File: config.mk
export PLATFORM = asap7
export DESIGN_NAME = dft_dump_responder
export DESIGN_NICKNAME = d
export VERILOG_FILES = /design/src/rtl/dft_dump_responder.sv
export SDC_FILE = /design/constraint.sdc
export NUM_CORES = 1
export LEC_CHECK = 0
export BUFFER_PORTS_ARGS = -buffer_cell BUFx3_ASAP7_75t_R
export CAP_MARGIN = 20
export CORE_AREA = 1 1 11.9 14.3
export CORNER = TC
export DETAILED_ROUTE_END_ITERATION = 6
export DIE_AREA = 0 0 12.9 15.3
export PLACE_DENSITY = 0.86
export SETUP_SLACK_MARGIN = 20.0
export SLEW_MARGIN = 20
export SYNTH_ARGS = -nofsm -noshare
export SYNTH_HDL_FRONTEND = slang
export SYNTH_SLANG_ARGS = --single-unit
export TNS_END_PERCENT = 5
File: constraint.sdc
# times in ps, capacitances in fF
create_clock -name clk -period 390 [get_ports clk]
set_clock_uncertainty 10 [all_clocks]
set_input_delay 39 -clock clk [delete_from_list [all_inputs] [get_ports clk]]
set_output_delay 39 -clock clk [all_outputs]
set_load 2 [all_outputs]
File: src/rtl/dft_dump_responder.sv
// DFT dump responder: unloads a core scan chain DUMP_NBR times per request, packing bits into OUT_W-bit strobed words.
// Optional DFT_DUMP_RECIRC_EN: feeds the unloaded bits back into the chain head (non-destructive dump).
module dft_dump_responder #(
    parameter int          CHAIN_LEN = 32,
    parameter int          OUT_W     = 32,
    parameter logic [26:0] DUMP_NBR  = 27'd1
) (
    input  logic             clk,
    input  logic             reset,
    input  logic             dft_val_op,
    output logic             dft_op_ack,
    output logic             dft_op_commit,
    input  logic             dft_commit_ack,
    output logic [OUT_W-1:0] dft_output_data,
    output logic             dft_output_strobe,
    output logic             ex_sen,
    input  logic             scan_si,
    output logic             scan_so
);

    localparam int          CNT_W   = $clog2(CHAIN_LEN) + 1;
    localparam int          WB_W    = (OUT_W > 1) ? $clog2(OUT_W) : 1;
    localparam logic [26:0] NBR_EFF = (DUMP_NBR == 27'd0) ? 27'd1 : DUMP_NBR;

    typedef enum logic [2:0] {
        S_IDLE,
        S_ACK,
        S_SHIFT,
        S_CAPTURE,
        S_COMMIT
    } state_t;

    state_t             state_q;
    logic [CNT_W-1:0]   bit_cnt_q;
    logic [WB_W-1:0]    wbit_q;
    logic [26:0]        dump_cnt_q;
    logic [OUT_W-1:0]   word_q;
    logic [OUT_W-1:0]   data_q;
    logic               strobe_q;
    logic               ack_q;
    logic               commit_q;

    logic [OUT_W-1:0]   word_d;
    logic [26:0]        dump_cnt_d;
    logic               last_bit;
    logic               word_done;

    // Word under assembly with the current serial bit merged in, so a completed
    // word can be published in the same edge that samples its last bit.
    always_comb begin
        word_d         = word_q;
        word_d[wbit_q] = scan_si;
    end

    assign last_bit   = (bit_cnt_q == CNT_W'(CHAIN_LEN - 1));
    assign word_done  = (wbit_q == WB_W'(OUT_W - 1));
    assign dump_cnt_d = dump_cnt_q + 27'd1;

    always_ff @(posedge clk or negedge reset) begin
        if (!reset) begin
            state_q    <= S_IDLE;
            bit_cnt_q  <= '0;
            wbit_q     <= '0;
            dump_cnt_q <= '0;
            word_q     <= '0;
            data_q     <= '0;
            strobe_q   <= 1'b0;
            ack_q      <= 1'b0;
            commit_q   <= 1'b0;
        end else begin
            strobe_q <= 1'b0;
            ack_q    <= 1'b0;
            case (state_q)
                S_IDLE: begin
                    if (dft_val_op) begin
                        state_q <= S_ACK;
                        ack_q   <= 1'b1;
                    end
                end
                S_ACK: begin
                    bit_cnt_q  <= '0;
                    wbit_q     <= '0;
                    dump_cnt_q <= '0;
                    state_q    <= S_SHIFT;
                end
                S_SHIFT: begin
                    word_q    <= word_d;
                    bit_cnt_q <= bit_cnt_q + CNT_W'(1);
                    wbit_q    <= word_done ? '0 : wbit_q + WB_W'(1);
                    if (word_done) begin
                        data_q   <= word_d;
                        strobe_q <= 1'b1;
                    end
                    if (last_bit) begin
                        dump_cnt_q <= dump_cnt_d;
                        bit_cnt_q  <= '0;
                        if (dump_cnt_d < NBR_EFF) begin
                            state_q <= S_CAPTURE;
                        end else begin
                            state_q  <= S_COMMIT;
                            commit_q <= 1'b1;
                        end
                    end
                end
                S_CAPTURE: begin
                    bit_cnt_q <= '0;
                    wbit_q    <= '0;
                    state_q   <= S_SHIFT;
                end
                S_COMMIT: begin
                    if (dft_commit_ack) begin
                        commit_q <= 1'b0;
                        state_q  <= S_IDLE;
                    end
                end
                default: begin
                    commit_q <= 1'b0;
                    state_q  <= S_IDLE;
                end
            endcase
        end
    end

`ifdef DFT_DUMP_RECIRC_EN
    logic so_q;

    // One-cycle retimed return path keeps scan_si -> scan_so off a combinational path.
    always_ff @(posedge clk or negedge reset) begin
        if (!reset) begin
            so_q <= 1'b0;
        end else begin
            so_q <= (state_q == S_SHIFT) ? scan_si : 1'b0;
        end
    end

    assign scan_so = so_q;
`else
    assign scan_so = 1'b0;
`endif

    assign ex_sen            = (state_q == S_SHIFT);
    assign dft_op_ack        = ack_q;
    assign dft_op_commit     = commit_q;
    assign dft_output_data   = data_q;
    assign dft_output_strobe = strobe_q;

endmodule

==> impl_metrics.tcl, run 1 <==
set metrics [dict create \
    status "finished clean" \
    rr_endpoint "dump_cnt_q[15]$_DFFE_PN0P_" \
    fillerInstances 703 \
    layout_min_cycle_time_ps 355.6 \
    timing.critical_path.from "bit_cnt_q[3]$_DFFE_PN0P_" \
    hold_violations 0 \
    seq_area_frac_synth 0.4842 \
    hold_class "in2async" \
    area_growth_pct 14.10 \
    rows 48 \
    place_hpwl_um 1050 \
    viasPerCell 6.992 \
    cts.sinks 107 \
    die_area_um2 197.4 \
    setup_violations 0 \
    slew_viol_final 0 \
    yosys.area_share.simple 0.2247 \
    p_leak_uw 0.06502 \
    cap_violations 0 \
    cts.path.max_buffers 2 \
    nets 746 \
    grt_pass1_vias 5579 \
    finalCritPeriodShare 0.9118 \
    rsz0062_at_grt "no" \
    clock_latency_ps 68 \
    max_freq_mhz 2812 \
    crit_arrival_ps 395 \
    gp_congestion 0.5311 \
    cts_htree_levels 3 \
    synth_comb_area_leader "simple AND/OR/NAND/NOR gates" \
    crit_buf_inv 0 \
    peakVddDrop_mv 4.974 \
    die_w_um 12.90 \
    powerDensity_nw_per_um2 10130 \
    required_ps 429 \
    yosys.area_share.adder 0 \
    yosys_register_bits 107 \
    io_pins 42 \
    rr_worst_depth 5 \
    p_comb_frac 0.404 \
    seq_power_share 0.405 \
    synthXorXnorAreaFrac 0 \
    drtIter0Drc 116 \
    end_kind "register" \
    r2r_start "bit_cnt_q[3]$_DFFE_PN0P_" \
    worstSetupStartpointType "register" \
    crit_fanout 24 \
    core_area_um2 140.7 \
    antenna_cells 0 \
    placed_area_um2 92.83 \
    power_switching_uw 386.6 \
    syn_inst 602 \
    cts_tree "built" \
    portBuffers 40 \
    path_clk_slew_ps 31 \
    slew_headroom 0.4143 \
    grt_max_degree 108 \
    synth.avg_cell_area_um2 0.1391 \
    grt_usage 0.09580 \
    cp_slowest_cell "DFFASRHQNx1" \
    path_class "reg2reg" \
    synth-main-ff-cell "DFFASRHQNx1" \
    wl_per_cell_um 1.783 \
    pwr-share-clk 0.191 \
    grt_pass1_wl_um 2509 \
    slowest_delay_ps 75 \
    grt.overflow.total 0 \
    tns_ps 0 \
    async_reset_ff_frac 1.000 \
    dpl.cell_count 819 \
    drive_gt1_frac 0.2466 \
    initial_utilization 0.5955 \
    cp_common_cell "OR4x1" \
    ff2ff_setup_slack_ps 34 \
    cts-buffers-inserted 9 \
    drt-pass1-iter-count 4 \
    critical-path-top-delay-family "simple AND/OR/NAND/NOR gates" \
    tightestPinTransition_ps 187.4 \
    netlist_area_um2 83.76 \
    power_uw 968.5 \
    crit_chain "OR5x1 > OR4x1 > OR2x2 > OR4x1 > AOI21x1" \
    die_h_um 15.30 \
    final_area_um2 95.57 \
    internal_power_uw 581.9 \
    power.share.switching 0.3991 \
    synth_compound_area_frac 0.2104 \
    totalWireLength_um 1501 \
    cts_root_buf "BUFx4" \
    ant_nets 0 \
    fin_cells 842 \
    netlist-cell-type-count 29 \
    ys_warn_count 1 \
    vias 5887 \
    drcViolationCount 0 \
]
## cell usage after synthesis, types with 15 or more instances
master	instances	area (um2)
AO21x1	35	3.062
DFFASRHQNx1	107	40.56
OAI21x1	45	5.249
OA21x2	56	5.715
OR4x1	15	1.531
NAND2x1	30	2.624
AND2x2	22	1.925
OR2x2	17	1.487
BUFx2	28	2.041
NOR2x1	26	2.274
OR3x1	83	7.261
INVx1	79	3.455
## stage by stage
stage	hold slack, ps	util	worst slack, ps
detailed placement	47.12	0.6599	36.10
finish	6.861	0.6794	34.41
global placement	46.52	0.6599	41.90
floorplan	7.837	-	59.32
global route	9.821	0.6794	23.95
CTS	10.30	0.6782	27.51
## tightest hold or removal path, stage by stage
cell and delay (ps):
BUFx2 13, BUFx3 15, BUFx6f 56
## per-layer routing
metal  up-vias  wire, um  global-route usage
M5           0        39             0.02464
M3         396       834              0.2176
M4          54       144             0.01848
M7           -         0                   0
M6           0         0                   0
M1        2190         -                   -
M2        3247       484              0.2036
## power by group through the flow
stage | registers [uW] | clock network (uW) | logic [uW]
after global routing | 396 | 196 | 410
after detailed placement | 400 | 0 | 385
after CTS | 391 | 187 | 388
after floorplan | 389 | 0 | 338
after global placement | 398 | 0 | 376
final | 392 | 185 | 391
## sequential cells by signal, indices dropped and copies added (netlist names)
register / flops
state_q: 3
dft_output_data: 32
dump_cnt_q: 27
bit_cnt_q: 6
dft_op_commit: 1
word_q: 31
wbit_q: 5
dft_op_ack: 1
dft_output_strobe: 1
## worst max-delay path by stage
stage	slack (ps)	end	cells past startpoint
after global placement	42	dump_cnt_q[7]$_DFFE_PN0P_	5
after floorplan	59	dump_cnt_q[6]$_DFFE_PN0P_	6
after CTS	28	ex_sen	5
final	34	dump_cnt_q[15]$_DFFE_PN0P_	5
after detailed placement	36	dump_cnt_q[15]$_DFFE_PN0P_	5
after global routing	24	dump_cnt_q[15]$_DFFE_PN0P_	5
## cell usage in the layout, fill, tap and decap left out, drive strengths merged
master and count:
DFFASRHQN 107, TIEHI 107, OR3 83, INV 82, BUF 73, OA21 56, OAI21 45, AO21 36
NAND2 30, NOR2 26, AND2 22, OR2 17, OR4 15, AOI21 13, OA211 10, OR5 6
AND3 5, AO32 3, AND4 3, AND5 1, OAI22 1, AOI211 1, NOR3 1, AOI22 1
TIELO 1, CKINVDC 1
## cell type report
cell class / count / area, um2 / area share
Multi-Input combinational cell: 375 / 36.60 / 0.3829
Clock buffer: 12 / 1.502 / 0.01571
Clock inverter: 4 / 0.5540 / 0.005797
Inverter: 79 / 3.455 / 0.03616
Tie cell: 108 / 4.724 / 0.04943
Sequential cell: 107 / 40.56 / 0.4244
Timing Repair Buffer: 61 / 5.380 / 0.05629
Tap cell: 96 / 2.799 / 0.02929
## cells by family (layout without fill, tap and decap cells)
kind of cell,Yosys count,count (layout)
compound gates,166,166
other cells,2,108
simple gates,209,209
flops,107,107
buf+inv,118,156
## repair_timing
item / in CTS / in global routing
gates resized for setup: 1 / 1
setup endpoints to repair: 1 / 1
hold buffers: 5 / 0
endpoints found under the hold margin: 13 / 0
setup buffers: 1 / 1
Power figures use the tool's default switching activity.
==> run 2, diff against run 1 <==
--- a/config.mk
+++ b/config.mk
@@ -5,13 +5,13 @@
 export SDC_FILE = /design/constraint.sdc
 export NUM_CORES = 1
 export LEC_CHECK = 0
-export BUFFER_PORTS_ARGS = -buffer_cell BUFx3_ASAP7_75t_R
 export CAP_MARGIN = 20
 export CORE_AREA = 1 1 11.9 14.3
 export CORNER = TC
 export DETAILED_ROUTE_END_ITERATION = 6
 export DIE_AREA = 0 0 12.9 15.3
-export PLACE_DENSITY = 0.86
+export DONT_BUFFER_PORTS = 1
+export PLACE_DENSITY = 0.83
 export SETUP_SLACK_MARGIN = 20.0
 export SLEW_MARGIN = 20
 export SYNTH_ARGS = -nofsm -noshare
==> impl_metrics.tcl, run 2 (same netlist as run 1, synthesis figures left out) <==
set metrics [dict create \
    status "complete, but fails checks" \
    violations "hold timing" \
    cp_common_cell "OR4x1" \
    die_area_um2 197.4 \
    die_w_um 12.90 \
    viasPerCell 7.058 \
    power.share.switching 0.4145 \
    hold_violations 1 \
    area_growth_pct 10.69 \
    rr_worst_depth 5 \
    cts_tree "built" \
    slew_viol_final 0 \
    io_pins 42 \
    crit_chain "OR5x1 > OR4x1 > OR2x2 > OR4x1 > AOI21x1" \
    grt_pass1_wl_um 2419 \
    setup_violations 0 \
    cts_root_buf "BUFx4" \
    timing.critical_path.from "bit_cnt_q[3]$_DFFE_PN0P_" \
    rsz0062_at_grt "no" \
    worstSetupStartpointType "register" \
    layout_min_cycle_time_ps 362.9 \
    grt.overflow.total 0 \
    slew_headroom 0.5239 \
    grt_max_degree 79 \
    max_freq_mhz 2755 \
    grt_usage 0.09382 \
    die_h_um 15.30 \
    p_comb_frac 0.396 \
    place_hpwl_um 1032 \
    vias 5696 \
    regArea_um2 40.56 \
    rows 48 \
    internal_power_uw 553.2 \
    crit_fanout 24 \
    drive_gt1_frac 0.2110 \
    initial_utilization 0.5955 \
    fin_hold_ws_ps -0.9707 \
    grt_pass1_vias 5204 \
    final_area_um2 92.71 \
    ff2ff_setup_slack_ps 27 \
    critical-path-top-delay-family "simple AND/OR/NAND/NOR gates" \
    clock_latency_ps 68 \
    crit_buf_inv 0 \
    required_ps 429 \
    pwr-share-clk 0.193 \
    drcViolationCount 0 \
    cp_slowest_cell "DFFASRHQNx1" \
    slowest_delay_ps 76 \
    power_switching_uw 391.7 \
    fillerInstances 710 \
    cp.depth 5 \
    cts.path.max_buffers 2 \
    tns_ps 0 \
    p_leak_uw 0.06070 \
    layout_common_cells "107 x DFFASRHQNx1, 107 x TIEHIx1, 83 x OR3x1" \
    nets 711 \
    finalCritPeriodShare 0.9306 \
    totalWireLength_um 1484 \
    path_clk_slew_ps 33 \
    drt-pass1-iter-count 4 \
    hold_class "in2async" \
    ant_nets 0 \
    drtIter0Drc 184 \
    core_area_um2 140.7 \
    placed_area_um2 89.19 \
    cts.sinks 107 \
    portBuffers 0 \
    crit_arrival_ps 402 \
    cts_htree_levels 3 \
    cts-buffers-inserted 9 \
    tightestPinTransition_ps 152.4 \
    seq_power_share 0.411 \
    crit_end "dump_cnt_q[15]$_DFFE_PN0P_" \
    r2r_start "bit_cnt_q[3]$_DFFE_PN0P_" \
    powerDensity_nw_per_um2 10190 \
    peakVddDrop_mv 5.720 \
    antenna_cells 0 \
    cap_violations 0 \
    end_kind "register" \
    gp_congestion 0.5312 \
    largest_register_ffs 32 \
    rr_endpoint "dump_cnt_q[15]$_DFFE_PN0P_" \
    wl_per_cell_um 1.839 \
    multiInputGateArea_um2 36.51 \
    path_class "reg2reg" \
]
[run 2: cell count changes in the layout (fill, tap and decap cells not counted), sizes merged]
cell and change:
BUF -37, CKINVDC +2
[run 2: worst min-delay path by stage]
stage	cells after the start	to	startpoint	slack [ps]
final	3	dft_output_data[20]$_DFFE_PN0P_	reset	-1
after global routing	3	dft_output_data[4]$_DFFE_PN0P_	scan_si	0.4
after CTS	3	dft_output_data[28]$_DFFE_PN0P_	scan_si	0.4
after detailed placement	0	dft_output_data[30]$_DFFE_PN0P_	reset	11
after global placement	0	dft_output_data[30]$_DFFE_PN0P_	reset	11
after floorplan	0	bit_cnt_q[0]$_DFFE_PN0P_	reset	8
[run 2: through the flow]
stage	total power (uW)	utilization	std cells	worst slack, ps
finish	945.0	0.6591	807	27.08
global route	977.6	0.6591	807	23.69
CTS	943.1	0.6585	806	23.86
detailed placement	757.5	0.6340	778	36.72
global placement	748.7	0.6340	778	42.09
floorplan	726.5	-	708	59.32
[run 2: metal layers]
layer	up-vias	global-route usage	wire length, um
M4	40	0.01788	142
M6	0	0	0
M2	3182	0.1966	487
M7	-	0	0
M3	354	0.2128	814
M1	2120	-	-
M5	0	0.02777	40
[run 2: power by group through the flow]
stage | sequential, uW | clock (uW) | combinational, uW
global placement | 395 | 0 | 353
floorplan | 389 | 0 | 338
CTS | 388 | 183 | 372
finish | 388 | 183 | 374
detailed placement | 397 | 0 | 361
global route | 392 | 192 | 394
[run 2: final cells by class]
type / count / share of cell area
timing repair buffer: 26 / 0.02437
multi-input combinational: 375 / 0.3938
clock inverter: 6 / 0.01368
inverter: 79 / 0.03743
clock buffer: 10 / 0.01211
sequential: 107 / 0.4375
tap: 96 / 0.03019
tie: 108 / 0.05095
[run 2: worst reg2reg max path, stage by stage (launching register included)]
cell and delay (ps):
DFFASRHQNx1 76, OR5x1 63, OR4x1 55, OR2x2 64
OR4x1 62, AOI21x1 13
[run 2: what timing repair did]
| action | 4_1_cts | 5_1_grt |
|---|---|---|
| setup buffers | 1 | 0 |
| setup endpoints to repair | 1 | 1 |
| hold buffers | 11 | 1 |
| endpoints found under the hold margin | 142 | 5 |
==> run 3, diff against run 2 <==
--- a/config.mk
+++ b/config.mk
@@ -8,10 +8,12 @@
 export CAP_MARGIN = 20
 export CORE_AREA = 1 1 11.9 14.3
 export CORNER = TC
+export CTS_BUF_LIST = BUFx4_ASAP7_75t_R BUFx8_ASAP7_75t_R
 export DETAILED_ROUTE_END_ITERATION = 6
 export DIE_AREA = 0 0 12.9 15.3
 export DONT_BUFFER_PORTS = 1
 export PLACE_DENSITY = 0.83
+export RECOVER_POWER = 25
 export SETUP_SLACK_MARGIN = 20.0
 export SLEW_MARGIN = 20
 export SYNTH_ARGS = -nofsm -noshare
==> impl_metrics.tcl, run 3 (same netlist as run 1, synthesis figures left out) <==
set metrics [dict create \
    status "complete, but fails checks" \
    violations "slew limit" \
    r2r_start "bit_cnt_q[3]$_DFFE_PN0P_" \
    die_h_um 15.30 \
    largest_register_ffs 32 \
    rows 48 \
    fillerInstances 716 \
    rsz0062_at_grt "no" \
    ant_nets 0 \
    post-place-ws_ps 36.72 \
    post-route-util 0.6573 \
    drcViolationCount 0 \
    crit_chain "OR5x1 > OR4x1 > OR2x2 > OR4x1 > AOI21x1" \
    ff2ff_setup_slack_ps 27 \
    powerDensity_nw_per_um2 10100 \
    multiInputGateArea_um2 36.51 \
    worstSetupStartpointType "register" \
    grt.overflow.total 0 \
    gp_congestion 0.5312 \
    min_from "scan_si" \
    cts_root_buf "BUFx4" \
    die_w_um 12.90 \
    p_leak_uw 0.06027 \
    slew_headroom -0.2289 \
    path_class "reg2reg" \
    crit_arrival_ps 403 \
    cp_common_cell "OR4x1" \
    wl_m2_um 493 \
    worst_slack_ps 26.68 \
    drtIter0Drc 172 \
    internal_power_uw 543.2 \
    seq_power_share 0.416 \
    end_kind "register" \
    slew_viol_final 86 \
    wl_per_cell_um 1.839 \
    peakVddDrop_mv 5.679 \
    finalCritPeriodShare 0.9316 \
    hold_violations 0 \
    drive_gt1_frac 0.2110 \
    crit_fanout 24 \
    initial_utilization 0.5955 \
    grt_usage 0.09357 \
    die_area_um2 197.4 \
    power.share.switching 0.4181 \
    core_area_um2 140.7 \
    hold_class "in2reg" \
    p_comb_frac 0.400 \
    clock_latency_ps 69 \
    layout_min_cycle_time_ps 363.3 \
    worstHoldEndpoint "dft_output_data[14]$_DFFE_PN0P_" \
    cts.path.max_buffers 2 \
    grt_max_degree 86 \
    nets 711 \
    tightestPinTransition_ps 393.2 \
    cap_violations 0 \
    cts_tree "built" \
    vias 5671 \
    rr_endpoint "dump_cnt_q[15]$_DFFE_PN0P_" \
    path_clk_slew_ps 34 \
    required_ps 429 \
    power_switching_uw 390.3 \
    setup_violations 0 \
    grt_pass1_wl_um 2418 \
    wl_m4_um 139 \
    antenna_cells 0 \
    m3_length_um 814 \
    layout_common_cells "107 x DFFASRHQNx1, 107 x TIEHIx1, 83 x OR3x1" \
    cts_htree_levels 3 \
    regArea_um2 40.56 \
    pwr-share-clk 0.183 \
    io_pins 42 \
    place_hpwl_um 1032 \
    totalWireLength_um 1484 \
    cts-buffers-inserted 9 \
    drt-pass1-iter-count 4 \
    area_growth_pct 10.39 \
    holdPathStages 3 \
    max_freq_mhz 2752 \
    rr_worst_depth 5 \
    cts.sinks 107 \
    cp_slowest_cell "DFFASRHQNx1" \
    tns_ps 0 \
    slowest_delay_ps 76 \
    portBuffers 0 \
    grt_pass1_vias 5201 \
    viasPerCell 7.027 \
]
==> run 3: what timing repair did <==
action | in CTS | in global routing
setup endpoints to repair | 1 | 1
setup buffers | 1 | 0
hold buffers | 11 | 1
endpoints found under the hold margin | 142 | 4
==> run 3: layout make-up <==
type | count | share of cell area
Clock inverter | 7 | 0.01435
Timing Repair Buffer | 26 | 0.02334
Clock buffer | 9 | 0.009934
Multi-Input combinational cell | 375 | 0.3948
Tap cell | 96 | 0.03027
Inverter | 79 | 0.03753
Tie cell | 108 | 0.05109
Sequential cell | 107 | 0.4387
==> run 3: critical path: cells and delay by family (launching register included) <==
kind            cells  cell delay (ps)
simple gates        4              234
flops               1               76
compound gates      1               13
==> run 3: worst max path at each step <==
stage                              from  slack (ps)                    endpoint  cells after the start
6_report       bit_cnt_q[3]$_DFFE_PN0P_          27  dump_cnt_q[15]$_DFFE_PN0P_                      5
5_1_grt          state_q[0]$_DFFE_PN0P_          22                      ex_sen                      4
3_3_place_gp   bit_cnt_q[3]$_DFFE_PN0P_          42   dump_cnt_q[7]$_DFFE_PN0P_                      5
4_1_cts          state_q[0]$_DFFE_PN0P_          24                      ex_sen                      4
3_5_place_dp   bit_cnt_q[3]$_DFFE_PN0P_          37   dump_cnt_q[7]$_DFFE_PN0P_                      5
2_1_floorplan  bit_cnt_q[1]$_DFFE_PN0P_          59   dump_cnt_q[6]$_DFFE_PN0P_                      6
==> run 3: power by group through the flow <==
stage          sequential (uW)  combinational [uW]  clock, uW
3_5_place_dp               397                 361          0
5_1_grt                    392                 393        182
2_1_floorplan              389                 338          0
3_3_place_gp               395                 353          0
4_1_cts                    388                 372        172
6_report                   389                 374        171
==> run 3: metal layers <==
| layer | track usage | vias up | part of all wire |
|---|---|---|---|
| M7 | 0 | - | 0 |
| M6 | 0 | 0 | 0 |
| M5 | 0.02213 | 0 | 0.025 |
| M4 | 0.02153 | 34 | 0.094 |
| M3 | 0.2126 | 352 | 0.55 |
| M2 | 0.1972 | 3165 | 0.33 |
| M1 | - | 2120 | - |
==> run 3: per-stage QoR <==
stage	std cells	cell area, um2	hold WS, ps	total power, uW
final	807	92.47	1.166	933.5
after floorplan	708	88.40	7.837	726.5
after CTS	806	92.48	0.6279	932.9
after global routing	807	92.47	0.3080	967.2
after detailed placement	778	89.19	11.09	757.5
after global placement	778	89.19	10.79	748.7
